<file path="src/rtl/heat_stir_ctrl.sv">
// N-channel heater/stirrer controller: proportional heater PWM, soft-start motor PWM,
// sticky over-temperature fault and a per-channel IDLE/HEAT/HOLD/FAULT state machine.
module heat_stir_ctrl #(
    parameter int CH        = 2,
    parameter int TW        = 8,
    parameter int PW        = 8,
    parameter int PRESC     = 390,
    parameter int KP_SHIFT  = 3,
    parameter int BAND      = 2,
    parameter int RAMP_STEP = 4,
    parameter int T_MAX     = 160,
    parameter int T_HYST    = 10
) (
    input  logic             clk_i,
    input  logic             rst_ni,
    input  logic [CH-1:0]    en_i,
    input  logic             temp_valid_i,
    input  logic [CH*TW-1:0] temp_i,
    input  logic [CH*TW-1:0] setp_i,
    input  logic [CH*PW-1:0] vel_i,
    input  logic             fault_clr_i,
    output logic [CH-1:0]    heater_o,
    output logic [CH-1:0]    motor_o,
    output logic [CH-1:0]    fault_o,
    output logic [CH-1:0]    at_temp_o,
    output logic [CH*PW-1:0] mot_duty_o
);
    localparam int PCW = (PRESC > 1) ? $clog2(PRESC) : 1;
    localparam int EW  = (TW + KP_SHIFT > PW) ? TW + KP_SHIFT : PW;
    localparam logic [PW-1:0]        DUTY_MAX = {PW{1'b1}};
    localparam logic signed [TW:0]   BAND_S   = (TW+1)'(BAND);
    localparam logic [TW-1:0]        TRIP     = TW'(T_MAX);
    localparam logic [TW-1:0]        CLR_LIM  = TW'(T_MAX - T_HYST);
    localparam logic [PW-1:0]        STEP     = PW'(RAMP_STEP);

    typedef enum logic [1:0] {IDLE, HEAT, HOLD, FAULT} state_t;

    logic [PCW-1:0] presc_q, presc_d;
    logic [PW-1:0]  pwm_cnt_q, pwm_cnt_d;
    logic           tick, pb;

    state_t         state_q     [CH];
    state_t         state_d     [CH];
    logic [TW-1:0]  temp_q      [CH];
    logic [TW-1:0]  temp_d      [CH];
    logic [PW-1:0]  heat_duty_q [CH];
    logic [PW-1:0]  heat_duty_d [CH];
    logic [PW-1:0]  mot_duty_q  [CH];
    logic [PW-1:0]  mot_duty_d  [CH];
    logic [CH-1:0]  heater_q, heater_d, motor_q, motor_d;

    // Shared PWM timebase: pb marks the last tick of a PWM period.
    always_comb begin
        tick      = (presc_q == PCW'(PRESC - 1));
        presc_d   = tick ? '0 : presc_q + 1'b1;
        pwm_cnt_d = tick ? pwm_cnt_q + 1'b1 : pwm_cnt_q;
        pb        = tick && (pwm_cnt_q == DUTY_MAX);
    end

    always_comb begin
        logic signed [TW:0] err;
        logic [EW-1:0]      err_sh;
        logic [PW-1:0]      raw, tgt;
        logic               in_band;
        err        = '0;
        err_sh     = '0;
        raw        = '0;
        tgt        = '0;
        in_band    = 1'b0;
        heater_d   = '0;
        motor_d    = '0;
        fault_o    = '0;
        at_temp_o  = '0;
        mot_duty_o = '0;
        for (int c = 0; c < CH; c++) begin
            err     = $signed({1'b0, setp_i[c*TW +: TW]}) - $signed({1'b0, temp_q[c]});
            err_sh  = EW'(err[TW-1:0]) << KP_SHIFT;
            in_band = (err <= BAND_S) && (err >= -BAND_S);
            if (err[TW] || err == '0)      raw = '0;
            else if (err_sh > EW'(DUTY_MAX)) raw = DUTY_MAX;
            else                           raw = err_sh[PW-1:0];

            temp_d[c]  = temp_valid_i ? temp_i[c*TW +: TW] : temp_q[c];

            state_d[c] = state_q[c];
            if (temp_q[c] >= TRIP) begin
                state_d[c] = FAULT;
            end else if (state_q[c] == FAULT) begin
                if (fault_clr_i && temp_q[c] < CLR_LIM) state_d[c] = IDLE;
            end else if (!en_i[c]) begin
                state_d[c] = IDLE;
            end else begin
                case (state_q[c])
                    IDLE:    state_d[c] = HEAT;
                    HEAT:    if (in_band)  state_d[c] = HOLD;
                    HOLD:    if (!in_band) state_d[c] = HEAT;
                    default: state_d[c] = state_q[c];
                endcase
            end

            // Duty only moves on period boundaries so each period is a clean PWM frame.
            heat_duty_d[c] = heat_duty_q[c];
            if (state_q[c] == IDLE || state_q[c] == FAULT || state_d[c] == FAULT)
                heat_duty_d[c] = '0;
            else if (pb)
                heat_duty_d[c] = raw;

            tgt           = en_i[c] ? vel_i[c*PW +: PW] : '0;
            mot_duty_d[c] = mot_duty_q[c];
            if (pb) begin
                if (mot_duty_q[c] < tgt)
                    mot_duty_d[c] = (tgt - mot_duty_q[c] < STEP) ? tgt : mot_duty_q[c] + STEP;
                else if (mot_duty_q[c] > tgt)
                    mot_duty_d[c] = (mot_duty_q[c] - tgt < STEP) ? tgt : mot_duty_q[c] - STEP;
            end

            // Gate on the next state so a trip or disable drops the heater one cycle earlier.
            heater_d[c] = (state_d[c] == HEAT || state_d[c] == HOLD) && (pwm_cnt_q < heat_duty_q[c]);
            motor_d[c]  = pwm_cnt_q < mot_duty_q[c];

            fault_o[c]               = (state_q[c] == FAULT);
            at_temp_o[c]             = (state_q[c] == HOLD);
            mot_duty_o[c*PW +: PW]   = mot_duty_q[c];
        end
    end

    always_ff @(posedge clk_i or negedge rst_ni) begin
        if (!rst_ni) begin
            presc_q   <= '0;
            pwm_cnt_q <= '0;
            heater_q  <= '0;
            motor_q   <= '0;
            for (int c = 0; c < CH; c++) begin
                state_q[c]     <= IDLE;
                temp_q[c]      <= '0;
                heat_duty_q[c] <= '0;
                mot_duty_q[c]  <= '0;
            end
        end else begin
            presc_q   <= presc_d;
            pwm_cnt_q <= pwm_cnt_d;
            heater_q  <= heater_d;
            motor_q   <= motor_d;
            for (int c = 0; c < CH; c++) begin
                state_q[c]     <= state_d[c];
                temp_q[c]      <= temp_d[c];
                heat_duty_q[c] <= heat_duty_d[c];
                mot_duty_q[c]  <= mot_duty_d[c];
            end
        end
    end

    assign heater_o = heater_q;
    assign motor_o  = motor_q;

endmodule

</file>
<file path="config.mk">
export PLATFORM = asap7
export DESIGN_NAME = heat_stir_ctrl
export DESIGN_NICKNAME = d
export VERILOG_FILES = /design/src/rtl/heat_stir_ctrl.sv
export SDC_FILE = /design/constraint.sdc
export NUM_CORES = 1
export LEC_CHECK = 0
export BUFFER_PORTS_ARGS = -buffer_cell BUFx3_ASAP7_75t_R
export CAP_MARGIN = 20
export CORE_UTILIZATION = 60
export CORNER = TC
export DETAILED_ROUTE_END_ITERATION = 16
export MAX_ROUTING_LAYER = M5
export PLACE_DENSITY = 0.83
export SLEW_MARGIN = 15
export SYNTH_ARGS = -nofsm -noshare
export SYNTH_HDL_FRONTEND = slang
export SYNTH_SLANG_ARGS = --single-unit
</file>
<file path="constraint.sdc">
# times in ps, capacitances in fF
create_clock -name clk_i -period 940 [get_ports clk_i]
set_clock_uncertainty 5 [all_clocks]
set_input_delay 141 -clock clk_i [delete_from_list [all_inputs] [get_ports clk_i]]
set_output_delay 141 -clock clk_i [all_outputs]
set_load 0.5 [all_outputs]
</file>
* Word-level counts from Yosys, hierarchy flattened *
Cells that the tools add are included.

storage, ports and cells
  register bits = 73
  bits in latches = 0
  memory bits (writable) = 0
  bits in read-only memories = 0
  input bits = 54
  output and inout bits = 24
  logic and storage cells = 118
  memories = 0

cells by class
  add/subtract/negate cells = 12
  multipliers = 0
  divide/modulo/power cells = 0
  $lt $le $gt $ge = 22
  eq/ne operators = 14
  shift operators = 0
  multiplexer cells = 33
  bitwise gates (word level) = 0
  reduce and logical (&&, ||, !) cells = 25

operators with widths
  operator                                                           count
  2-to-1 mux 8 bit                                                   18
  < comparator 8 bit                                                 6
  < comparator 8 x 3 -> 1 bit, second input constant                 4
  subtractor 8 bit                                                   4
  2-to-1 mux 2 bit                                                   12
  > comparator 11 x 8 -> 1 bit, second input constant                2
  greater-or-equal comparator 9 x 2 -> 1 bit, second input constant  2
  <= comparator 9 x 3 -> 1 bit, second input constant                2
  zero test 9 bit                                                    2
  subtractor 8 x 8 -> 9 bit                                          2
  adder 8 x 3 -> 8 bit, second input constant                        2
  == test 2 bit, second input constant                               8
  greater-or-equal comparator 8 bit, second input constant           2
  > comparator 8 bit                                                 2
  < comparator 8 bit, second input constant                          2
  subtractor 8 x 3 -> 8 bit, second input constant                   2
  one-hot mux 2 bit (3 select lines)                                 2
  adder 9 x 1 -> 9 bit, second input constant                        1
  == test 9 bit, second input constant                               1
  2-to-1 mux 9 bit                                                   1
  adder 8 x 1 -> 8 bit, second input constant                        1
  == test 2 x 1 -> 1 bit, second input constant                      4
  == test 8 bit, second input constant                               1
  logical OR 1 bit                                                   8
  other kinds (4)                                                    15

* Depth between registers and ports, before layout *
Gate-level depths: netlist (run 1).

  depth after elaboration = 11
  gate-level depth with buffers = 13
  depth with buffers taken out = 12

* Least setup slack after synthesis (run 1) *
OpenSTA, ideal clock, no wires.

  path type = input to register
  from = in en_i[0]
  to = reg mot_duty_q (netlist bit mot_duty_o[6])
  library setup time = 28.1 ps
  data arrival time = 502.0 ps
  data required time = 906.9 ps
  setup slack = 404.9 ps
  cell stages on the path = 13
  buffers on the path = 1
  cells stage by stage = BUFx2 -> AND2x2 -> MAJx2 -> INVx1 -> FAx1 -> MAJx2 -> OAI21x1 -> OA211x2 -> OR4x1 -> OA21x2 -> AO32x1 -> AO21x1 -> AOI22x1

on the way
  cells in the longest elaborated chain, start to end = 6
  elaborated cells on any way between the ends = 13
  classes of those cells = 2 x add/sub; 4 x order compare; 5 x mux; 2 x reduce/logical

ends and longest elaborated chain
  what                             line  text
  from (decl)                      16    input logic [CH-1:0] en_i,
  2-to-1 mux 8 bit *               108   tgt = en_i[c] ? vel_i[c*PW +: PW] : '0;
  subtractor 8 bit                 114   mot_duty_d[c] = (mot_duty_q[c] - tgt < STEP) ? tgt : mot_duty_q[c] - STEP;
  < comparator 8 x 3 -> 1 bit      114
  2-to-1 mux 8 bit                 114
  2-to-1 mux 8 bit                 113   else if (mot_duty_q[c] > tgt)
  2-to-1 mux 8 bit                 111   if (mot_duty_q[c] < tgt)
  to (signal, indexed assignment)  148   mot_duty_q[c] <= mot_duty_d[c];
  to (decl)                        48    logic [PW-1:0] mot_duty_q [CH];

Every way passes the cells marked *; elsewhere a longest branch is shown, timed or not. The select of a mux whose other input is x is not followed.
A chain may end at the register's enable or synchronous reset.

* Worst setup path after layout (run 1) *
Ends and elaborated chain as after synthesis.

==> results.txt, run 1 <==
Die ar.: 217.1 um2
Power consumption: 0.2400 mW
Detailed-route via count: 7,072
Final non-filler cell total: 964
Die width: 14.73 um
Standard-cell rows: 46
Cells after synthesis: 743
Total grt overflow: 0
Max Freq: 2001 MHz
Wire length per cell: 1.901 um
Post-synthesis adder-cell area fraction: 0.06832
Final Hold Vio Count: 0
Gate power share: 0.415
Final HPWL DP: 1.456 mm
TritonRoute pass-1 iters: 4
Starting Density: 0.6174
Setup violators final: 0
Pleak: 90.42 nW
Ports: 78
Max VDD drop: 0.0008766 V
Crit Path Max Fanout: 22
Postcts setup bufs: 0
Largest family of logic cells by synthesized area: simple AND/OR/NAND/NOR gates
NumNets Final: 924
Htree depth: 3
Period utilization: 0.5318
Post-synthesis compound-gate area fraction: 0.2263
Die Span Y: 14.73 um
Internal power: 0.1524 mW
Max Slew Vio Count: 0
Largest net degree at the start of global routing: 70
Input/output buffers: 77
Worst Max-Slew Pin Slew: 242.3 ps
Clock sink count: 69
Simple-gate area share of the yosys netlist: 0.2378
Register share of total power: 0.317
Synth warnings: 1
CTS Buf Count: 9
Syn avg cell area: 0.1310 um2
Total wire length: 1.833 mm
CP arrival: 538 ps
Starting DRT DRC Count: 156
TritonCTS clock tree: built
N_diodes: 0
Vias/cell: 7.336
Clock power share: 0.268
Layout overhead on the synthesized area: 11.84%
Gr usage total: 0.1388
Final ANT Viol Nets: 0
Status: finished clean
Critical Path RT: 978 ps
Sequential fraction of the synthesis area: 0.2688
Cts-stage hold buffer count: 0
Post-cts sizing count: 0
Switching power total: 0.08745 mW
Post-layout min period: 499.9 ps
CTS Buffer Depth: 2
Xor-xnor portion of the synthesized cell area: 0.1401
CTS clock-pin slew for the worst setup and hold paths: 24 ps
Post-Syn Area: 97.31 um2
Placer congestion estimate: 0.6337
Synthesized flop and latch total: 69
Critical Path Start Type: primary input
Hold slack: 53.91 ps
Max_cap viols: 0
Pre-CTS setup slack: 376.2 ps
Fin Setup TNS: 0 ps
Cells after DPL: 948
Power per cell area: 2205 mW/mm2
Latest clock arrival within the worst-skew pair: 66 ps
Slew headroom: 0.2427
DRC Markers: 0
CP endpoint kind: register
Worst min-delay path class: reg2reg
Unrepaired setup endpoints after global routing: no
Net Sw Frac: 0.3644
Layout cell share with drive strength beyond 1: 0.4346
First-pass GRT wire length: 3.069 mm
Synth cell types: 42
Vias in the first global route: 6,804
Final worst slack: 440.1 ps
Clock Tree Root: BUFx4
Critical path class: in2reg
CORE AREA: 157.6 um2
[cells in the mapped netlist, drive strengths merged]
cell | instances | area [um2]
OAI21 | 10 | 1.166
AO32 | 9 | 1.050
AO221 | 7 | 1.021
OA21 | 26 | 2.654
NOR3 | 1 | 0.1604
XOR2 | 20 | 3.208
OA31 | 8 | 1.750
OA211 | 23 | 2.683
AOI21 | 7 | 0.8165
TIEHI | 1 | 0.04374
NOR2 | 44 | 3.849
OR2 | 23 | 2.012
AO211 | 4 | 0.9331
AND3 | 32 | 2.799
FA | 3 | 0.6124
BUF | 32 | 2.697
MAJ | 46 | 6.036
OAI22 | 4 | 0.5832
AO22 | 9 | 1.181
AND2 | 62 | 5.482
OA22 | 5 | 0.7290
DFFASRHQN | 69 | 26.16
AO21 | 70 | 6.138
OR3 | 26 | 2.274
AOI211 | 2 | 0.3499
AND4 | 6 | 0.6124
AOI22 | 2 | 0.2916
AND5 | 4 | 0.6415
XNOR2 | 65 | 10.42
OR5 | 6 | 0.6998
AOI221 | 1 | 0.2041
NAND3 | 6 | 0.9623
OR4 | 10 | 1.021
INV | 68 | 2.974
OA221 | 2 | 0.4666
NAND2 | 30 | 2.624
[path summary, 6_finish.rpt]
check | from | end | slack [ps] | cells after the start
min | heat_duty_q[14]$_DFFE_PN0P_ | heat_duty_q[14]$_DFFE_PN0P_ | 54 | 1
max in group asynchronous | rst_ni | temp_q[10]$_DFFE_PN0P_ | 773 | 1
max reg2reg | mot_duty_o[2]$_DFFE_PN0P_ | mot_duty_o[6]$_DFFE_PN0P_ | 454 | 10
min in group asynchronous | rst_ni | mot_duty_o[7]$_DFFE_PN0P_ | 94 | 1
max | en_i[0] | mot_duty_o[6]$_DFFE_PN0P_ | 440 | 13
min reg2reg | heat_duty_q[14]$_DFFE_PN0P_ | heat_duty_q[14]$_DFFE_PN0P_ | 54 | 1
[flip-flops by register name, summed over array words and instances, names as in the netlist]
register	count
heat_duty_q	12
heater_o	2
mot_duty_o	16
motor_o	2
presc_q	9
pwm_cnt_q	8
state_q	4
temp_q	16
[cell usage in the layout (no fill, tap or decap), types with 9 or more instances in the layout]
cell          n
XNOR2x2      65
OAI21x1      10
BUFx3        77
BUFx4         9
DFFASRHQNx1  69
OA21x2       26
OA211x2      23
OR2x2        23
NAND2x1      30
OR3x1        26
OR4x1        10
MAJx2        46
NOR2x1       44
XOR2x2       20
AND2x2       61
AO32x1        9
TIEHIx1      69
INVx1        68
AND3x1       32
AO21x1       69
AO22x1        9
[cell families after synthesis]
logic type	count (synthesis)
other	1
adder cells (fa/ha/maj)	49
XOR/XNOR	85
buffers and inverters	100
AND/OR/NAND/NOR	250
AO/OA/AOI/OAI	189
flip-flops	69
[critical path, cell delays in order]
cell	delay, ps
BUFx3	33
AND2x2	32
MAJx2	29
INVx1	12
FAx1	33
MAJx2	41
OAI21x1	11
OA211x2	37
OR4x1	50
OA21x2	40
AO32x1	35
AO21x1	24
AOI22x1	14
[power groups by stage]
stage / clock network [mW] / registers (mW) / logic [mW]
after floorplan: 0 / 0.0768 / 0.0841
after global routing: 0.0677 / 0.0766 / 0.104
after CTS: 0.0651 / 0.0761 / 0.0995
after detailed placement: 0 / 0.0780 / 0.0992
final: 0.0643 / 0.0761 / 0.0996
after global placement: 0 / 0.0778 / 0.0977
[cell type report]
type / instances / area [um2]
clock buffers: 11 / 1.327
clock inverters: 5 / 0.4957
fillers: 831 / 48.78
inverters: 68 / 2.974
multi-input cells: 573 / 65.44
flip-flops and latches: 69 / 26.16
well taps: 92 / 2.683
tie cells: 69 / 3.018
repair buffers: 77 / 6.736
[layer usage]
metal / global-route usage / part of all wire / wire, um / vias up
M7: - / 0 / 0 / -
M6: - / 0 / 0 / 0
M5: 0.02355 / 0.025 / 46 / 0
M4: 0.02520 / 0.080 / 146 / 63
M3: 0.2309 / 0.53 / 975 / 372
M2: 0.2364 / 0.36 / 664 / 3876
M1: - / - / - / 2761
[stage by stage]
step	area, um2	utilization
after global routing	108.8	0.6905
after global placement	107.0	0.6789
after floorplan	100.3	-
final	108.8	0.6905
after detailed placement	107.0	0.6789
after CTS	108.8	0.6905
Note: power is estimated with default switching activity, not from simulation.
==> run 2: changes to the inputs <==
==> constraint.sdc (replaced) <==
# times in ps, capacitances in fF
create_clock -name clk_i -period 515 [get_ports clk_i]
set_clock_uncertainty 5 [all_clocks]
set_input_delay 77.25 -clock clk_i [delete_from_list [all_inputs] [get_ports clk_i]]
set_output_delay 77.25 -clock clk_i [all_outputs]
set_load 0.5 [all_outputs]
==> run 2 against run 1 <==
- global-route usage is 0.13 points higher
- worst hold slack worse by 30 ps
- non-clock buffer count is 4 higher
- flip-flop and latch count stayed put
- final cell count is 0.41% higher
- via count is 1.7% higher
- register-to-register slack worse by 400 ps
- clock power is 68% higher
- die area stayed put
- sequential power is 83% higher
- critical path depth is 4 lower
- wire length is 2.0% higher
==> results.txt, run 2 (same netlist as run 1, synthesis figures left out) <==
Final ANT Viol Nets: 0 (unchanged)
Critical Path RT: 553 ps (-425 ps)
Latest clock arrival within the worst-skew pair: 63 ps (-2 ps)
Final HPWL DP: 1.487 mm (+2.1%)
Largest net degree at the start of global routing: 70 (unchanged)
CP arrival: 501 ps (-37 ps)
Max Freq: 2159 MHz
Fin Setup TNS: 0 ps (unchanged)
Postcts setup bufs: 0 (unchanged)
Crit Path Max Fanout: 11 (-50%)
Post-layout min period: 463.3 ps
Htree depth: 3 (unchanged)
Switching power total: 0.1530 mW (+75%)
Total grt overflow: 0 (unchanged)
CORE AREA: 157.6 um2 (unchanged)
Clock Tree Root: BUFx4
TritonRoute pass-1 iters: 4 (unchanged)
Period utilization: 0.8995
Placer congestion estimate: 0.6188 (-2.4%)
Clock sink count: 69 (unchanged)
Total wire length: 1.870 mm (+2.0%)
Detailed-route via count: 7,193 (+1.7%)
Gr usage total: 0.1402 (+0.001314)
Worst Min Path Start: temp_i[13]
Power per cell area: 3934 mW/mm2 (+78%)
Hold slack: 24.30 ps (-29.60 ps)
NumNets Final: 928 (+0.43%)
Most frequent cells in the layout: BUFx3, AO21x1, DFFASRHQNx1, TIEHIx1, INVx1
Die ar.: 217.1 um2 (unchanged)
CTS clock-pin slew for the worst setup and hold paths: 22 ps (about the same)
Critical path launch point: mot_duty_o[0]$_DFFE_PN0P_
Post-cts sizing count: 0 (unchanged)
Ports: 78 (unchanged)
CTS Buffer Depth: 2 (unchanged)
Net Sw Frac: 0.3568 (-0.007644)
TritonCTS clock tree: built
Die Span Y: 14.73 um (unchanged)
Clock power share: 0.251 (-0.017)
Setup violators final: 0 (unchanged)
Standard-cell rows: 46 (unchanged)
Vias in the first global route: 6,736 (-1.0%)
N_diodes: 0 (unchanged)
Max Slew Vio Count: 0 (unchanged)
Die width: 14.73 um (unchanged)
Worst min-delay path class: in2reg
Layout cell share with drive strength beyond 1: 0.4372 (+0.002582)
Wire length per cell: 1.932 um (+1.6%)
CP endpoint kind: register
Starting Density: 0.6174 (unchanged)
RR Startpoint: mot_duty_o[0]$_DFFE_PN0P_
Layout overhead on the synthesized area: 12.02%
Slew headroom: 0.2474 (+0.004613)
Pleak: 90.79 nW (+0.41%)
Gate power share: 0.425 (+0.010)
Final Hold Vio Count: 0 (unchanged)
Unrepaired setup endpoints after global routing: no
First-pass GRT wire length: 3.082 mm (+0.42%)
Status: finished clean
Max_cap viols: 0 (unchanged)
CTS Buf Count: 9 (unchanged)
DRC Markers: 0 (unchanged)
Vias/cell: 7.431 (+1.3%)
Critical path class: reg2reg
Commonest non-fill, non-tap cell in the layout: BUFx3
Critical Path Start Type: register
Input/output buffers: 77 (unchanged)
Placed Area: 107.4 um2 (+0.33%)
Max VDD drop: 0.001561 V (+78%)
Starting DRT DRC Count: 206 (+32%)
Design Area, Final: 109.0 um2 (+0.16%)
Register share of total power: 0.324 (+0.007)
Internal power: 0.2757 mW (+81%)
Cts-stage hold buffer count: 0 (unchanged)
Worst Max-Slew Pin Slew: 240.8 ps (-1.476 ps)
run 2: final timing paths:
check                                               to  slack (ps)  cells past startpoint
min in group asynchronous    mot_duty_o[5]$_DFFE_PN0P_          32                      1
hold / removal                   temp_q[5]$_DFFE_PN0P_          24                      2
setup / recovery             mot_duty_o[6]$_DFFE_PN0P_          52                      9
max in group asynchronous        temp_q[2]$_DFFE_PN0P_         411                      1
setup reg to reg             mot_duty_o[6]$_DFFE_PN0P_          52                      9
hold reg to reg            heat_duty_q[14]$_DFFE_PN0P_          53                      1
run 2: per-layer routing:
| metal | wire (um) | up-vias | share of wire | track usage |
|---|---|---|---|---|
| M3 | 1007 | 378 | 0.54 | 0.2389 |
| M2 | 680 | 3981 | 0.36 | 0.2339 |
| M5 | 52 | 0 | 0.028 | 0.02703 |
| M6 | 0 | 0 | 0 | - |
| M1 | - | 2769 | - | - |
| M4 | 131 | 65 | 0.070 | 0.01983 |
| M7 | 0 | - | 0 | - |
run 2: critical path, cell delays in order (launching register included):
cell         delay [ps]
DFFASRHQNx1          78
OA211x2              52
AO221x1              32
AO32x1               45
OA211x2              42
AO221x1              32
OR4x1                72
AO32x1               44
AO21x1               24
AOI22x1              14
run 2: stage by stage:
stage	setup WS [ps]	power, mW	util	std cells
after floorplan	43.63	0.2936	-	811
final	51.74	0.4288	0.6916	968
after CTS	55.15	0.4300	0.6916	968
after detailed placement	25.00	0.3237	0.6811	952
after global placement	31.27	0.3206	0.6811	952
after global routing	39.45	0.4434	0.6916	968
run 2: final cells by class:
| cell class | count | area (um2) |
|---|---|---|
| Clock inverter | 3 | 0.2333 |
| Multi-Input combinational cell | 573 | 65.44 |
| Timing Repair Buffer | 81 | 7.086 |
| Fill cell | 801 | 48.61 |
| Tie cell | 69 | 3.018 |
| Clock buffer | 13 | 1.414 |
| Sequential cell | 69 | 26.16 |
| Inverter | 68 | 2.974 |
| Tap cell | 92 | 2.683 |
run 2: power by group through the flow:
stage | Combinational, mW | Clock, mW | Sequential [mW]
after global placement | 0.179 | 0 | 0.142
final | 0.182 | 0.108 | 0.139
after detailed placement | 0.181 | 0 | 0.142
after floorplan | 0.153 | 0 | 0.140
after global routing | 0.190 | 0.114 | 0.140
after CTS | 0.182 | 0.109 | 0.139
==> run 3: changes to the inputs <==
--- a/config.mk
+++ b/config.mk
@@ -7,11 +7,12 @@
 export LEC_CHECK = 0
 export BUFFER_PORTS_ARGS = -buffer_cell BUFx3_ASAP7_75t_R
 export CAP_MARGIN = 20
-export CORE_UTILIZATION = 60
+export CORE_UTILIZATION = 45
 export CORNER = TC
+export CTS_BUF_LIST = BUFx4_ASAP7_75t_R BUFx8_ASAP7_75t_R BUFx16f_ASAP7_75t_R
 export DETAILED_ROUTE_END_ITERATION = 16
 export MAX_ROUTING_LAYER = M5
-export PLACE_DENSITY = 0.83
+export PLACE_DENSITY = 0.65
 export SLEW_MARGIN = 15
 export SYNTH_ARGS = -nofsm -noshare
 export SYNTH_HDL_FRONTEND = slang
==> run 3 against run 2 <==
- total power fell by 0.45%
- fmax about the same
- clock-buffer cell count down 3
- critical path type unchanged
- worst hold slack worse by 2.8 ps
- clock power about the same
- via count fell by 4.5%
- global-route usage down 3.7 points
- sequential power barely moved
- setup slack got worse by 0.20 ps
- final cell count up 2.0%
==> results.txt, run 3 (same netlist as run 1, synthesis figures left out) <==
Status: finished clean
Die Span Y: 16.71 um (+13%)
Final ANT Viol Nets: 0 (unchanged)
Max Slew Vio Count: 0 (unchanged)
Max Freq: 2158 MHz (about the same)
Critical path destination: mot_duty_o[6]$_DFFE_PN0P_
Unrepaired setup endpoints after global routing: no
Starting DRT DRC Count: 115 (-44%)
Power per cell area: 3883 mW/mm2 (-1.3%)
CP endpoint kind: register
Vias/cell: 6.958 (-6.4%)
Wire length per cell: 1.826 um (-5.5%)
Die ar.: 279.1 um2 (+29%)
Layout cell share with drive strength beyond 1: 0.4391 (+0.001921)
Post-cts sizing count: 0 (unchanged)
Final Util: 0.5152 (-0.1763)
Cts-stage hold buffer count: 0 (unchanged)
Hold slack: 21.47 ps (-2.830 ps)
Max_cap viols: 0 (unchanged)
Htree depth: 3 (unchanged)
DRC Markers: 0 (unchanged)
Register share of total power: 0.325 (about the same)
Critical Path RT: 553 ps (about the same)
Setup slack, reg-to-reg: 52 ps (about the same)
Critical Path Start Type: register
Gr usage total: 0.1031 (-0.03702)
Layout overhead on the synthesized area: 12.98%
Worst Max-Slew Pin Slew: 223.8 ps (-17.09 ps)
Final HPWL DP: 1.429 mm (-3.9%)
Die width: 16.71 um (+13%)
Detailed-route via count: 6,868 (-4.5%)
CTS Buffer Depth: 2 (unchanged)
Commonest non-fill, non-tap cell in the layout: BUFx3
Period utilization: 0.8999 (about the same)
Critical path launch point: mot_duty_o[0]$_DFFE_PN0P_
CTS Buf Count: 9 (unchanged)
Worst r2r dst: mot_duty_o[6]$_DFFE_PN0P_
Largest net degree at the start of global routing: 70 (unchanged)
Total wire length: 1.802 mm (-3.6%)
Final Hold Vio Count: 0 (unchanged)
Clock Tree Root: BUFx4
Worst min-delay path class: in2reg
CORE AREA: 213.4 um2 (+35%)
Latest clock arrival within the worst-skew pair: 65 ps (+2 ps)
RR Startpoint: mot_duty_o[0]$_DFFE_PN0P_
Fill count: 1,226 (+53%)
Slew headroom: 0.3008 (+0.05340)
Standard-cell rows: 54 (+17%)
Crit Path Max Fanout: 11 (unchanged)
TritonCTS clock tree: built
CP arrival: 501 ps (about the same)
TritonRoute pass-1 iters: 3 (-1)
Max VDD drop: 0.001365 V (-13%)
Vias in the first global route: 6,384 (-5.2%)
First-pass GRT wire length: 2.958 mm (-4.0%)
Clock sink count: 69 (unchanged)
Most frequent cells in the layout: BUFx3, AO21x1, DFFASRHQNx1, TIEHIx1, INVx1
Pleak: 91.37 nW (+0.64%)
Switching power total: 0.1573 mW (+2.8%)
Fin Setup TNS: 0 ps (unchanged)
NumNets Final: 931 (+0.32%)
Ports: 78 (unchanged)
Input/output buffers: 77 (unchanged)
Setup violators final: 0 (unchanged)
Gate power share: 0.422 (-0.003)
CTS clock-pin slew for the worst setup and hold paths: 26 ps (+4 ps)
Net Sw Frac: 0.3684 (+0.01162)
Worst Reg-to-Reg Cells: 9 (unchanged)
Total grt overflow: 0 (unchanged)
Placer congestion estimate: 0.6115 (-1.2%)
Internal power: 0.2695 mW (-2.3%)
N_diodes: 0 (unchanged)
Postcts setup bufs: 0 (unchanged)
Critical path class: reg2reg
Post-layout min period: 463.5 ps (+0.2022 ps)
Clock power share: 0.253 (+0.002)
Starting Density: 0.4561 (-0.1613)
==> run 3: cell type report <==
cell class	count	area [um2]	share of cell area
clock inverters	6	0.7582	0.006897
tie cells	69	3.018	0.02745
multi-input cells	573	65.44	0.5952
well taps	108	3.149	0.02865
flip-flops and latches	69	26.16	0.2379
repair buffers	84	7.348	0.06684
clock buffers	10	1.094	0.009947
inverters	68	2.974	0.02706
==> run 3: power by group through the flow <==
stage	logic, mW	clock network [mW]	registers [mW]
floorplan	0.153	0	0.140
global placement	0.180	0	0.142
detailed placement	0.181	0	0.142
CTS	0.181	0.110	0.139
global route	0.189	0.115	0.140
finish	0.180	0.108	0.139
==> run 3: metal layers <==
metal  vias up  part of all wire  routed length, um  global-route usage
M6           0                 0                  0                   -
M2        3795              0.43                774              0.1869
M5           0             0.019                 35             0.01446
M7           -                 0                  0                   -
M1        2776                 -                  -                   -
M4          43             0.052                 94             0.02080
M3         254              0.50                898              0.1625
==> run 3: worst min path at each step <==
stage / start / endpoint / slack (ps) / depth (start not counted)
floorplan: heat_duty_q[14]$_DFFE_PN0P_ / heat_duty_q[14]$_DFFE_PN0P_ / 50 / 1
global placement: heat_duty_q[14]$_DFFE_PN0P_ / heat_duty_q[14]$_DFFE_PN0P_ / 53 / 1
detailed placement: heat_duty_q[14]$_DFFE_PN0P_ / heat_duty_q[14]$_DFFE_PN0P_ / 53 / 1
CTS: temp_i[2] / temp_q[10]$_DFFE_PN0P_ / 19 / 2
global route: temp_i[7] / temp_q[15]$_DFFE_PN0P_ / 16 / 2
finish: temp_i[7] / temp_q[15]$_DFFE_PN0P_ / 21 / 2
==> run 3: metrics by stage <==
stage / area (um2) / cells / setup slack, ps / total power, mW
6_report: 109.9 / 987 / 51.54 / 0.4269
5_1_grt: 109.9 / 987 / 39.22 / 0.4442
4_1_cts: 109.9 / 987 / 53.16 / 0.4301
3_5_place_dp: 108.1 / 971 / 22.63 / 0.3232
3_3_place_gp: 108.1 / 971 / 27.48 / 0.3225
2_1_floorplan: 100.3 / 811 / 43.63 / 0.2936
==> run 3: critical path, stage by stage, from the launching register on <==
cell         delay [ps]
DFFASRHQNx1          77
OA211x2              51
AO221x1              32
AO32x1               44
OA211x2              41
AO221x1              33
OR4x1                72
AO32x1               44
AO21x1               24
AOI22x1              15
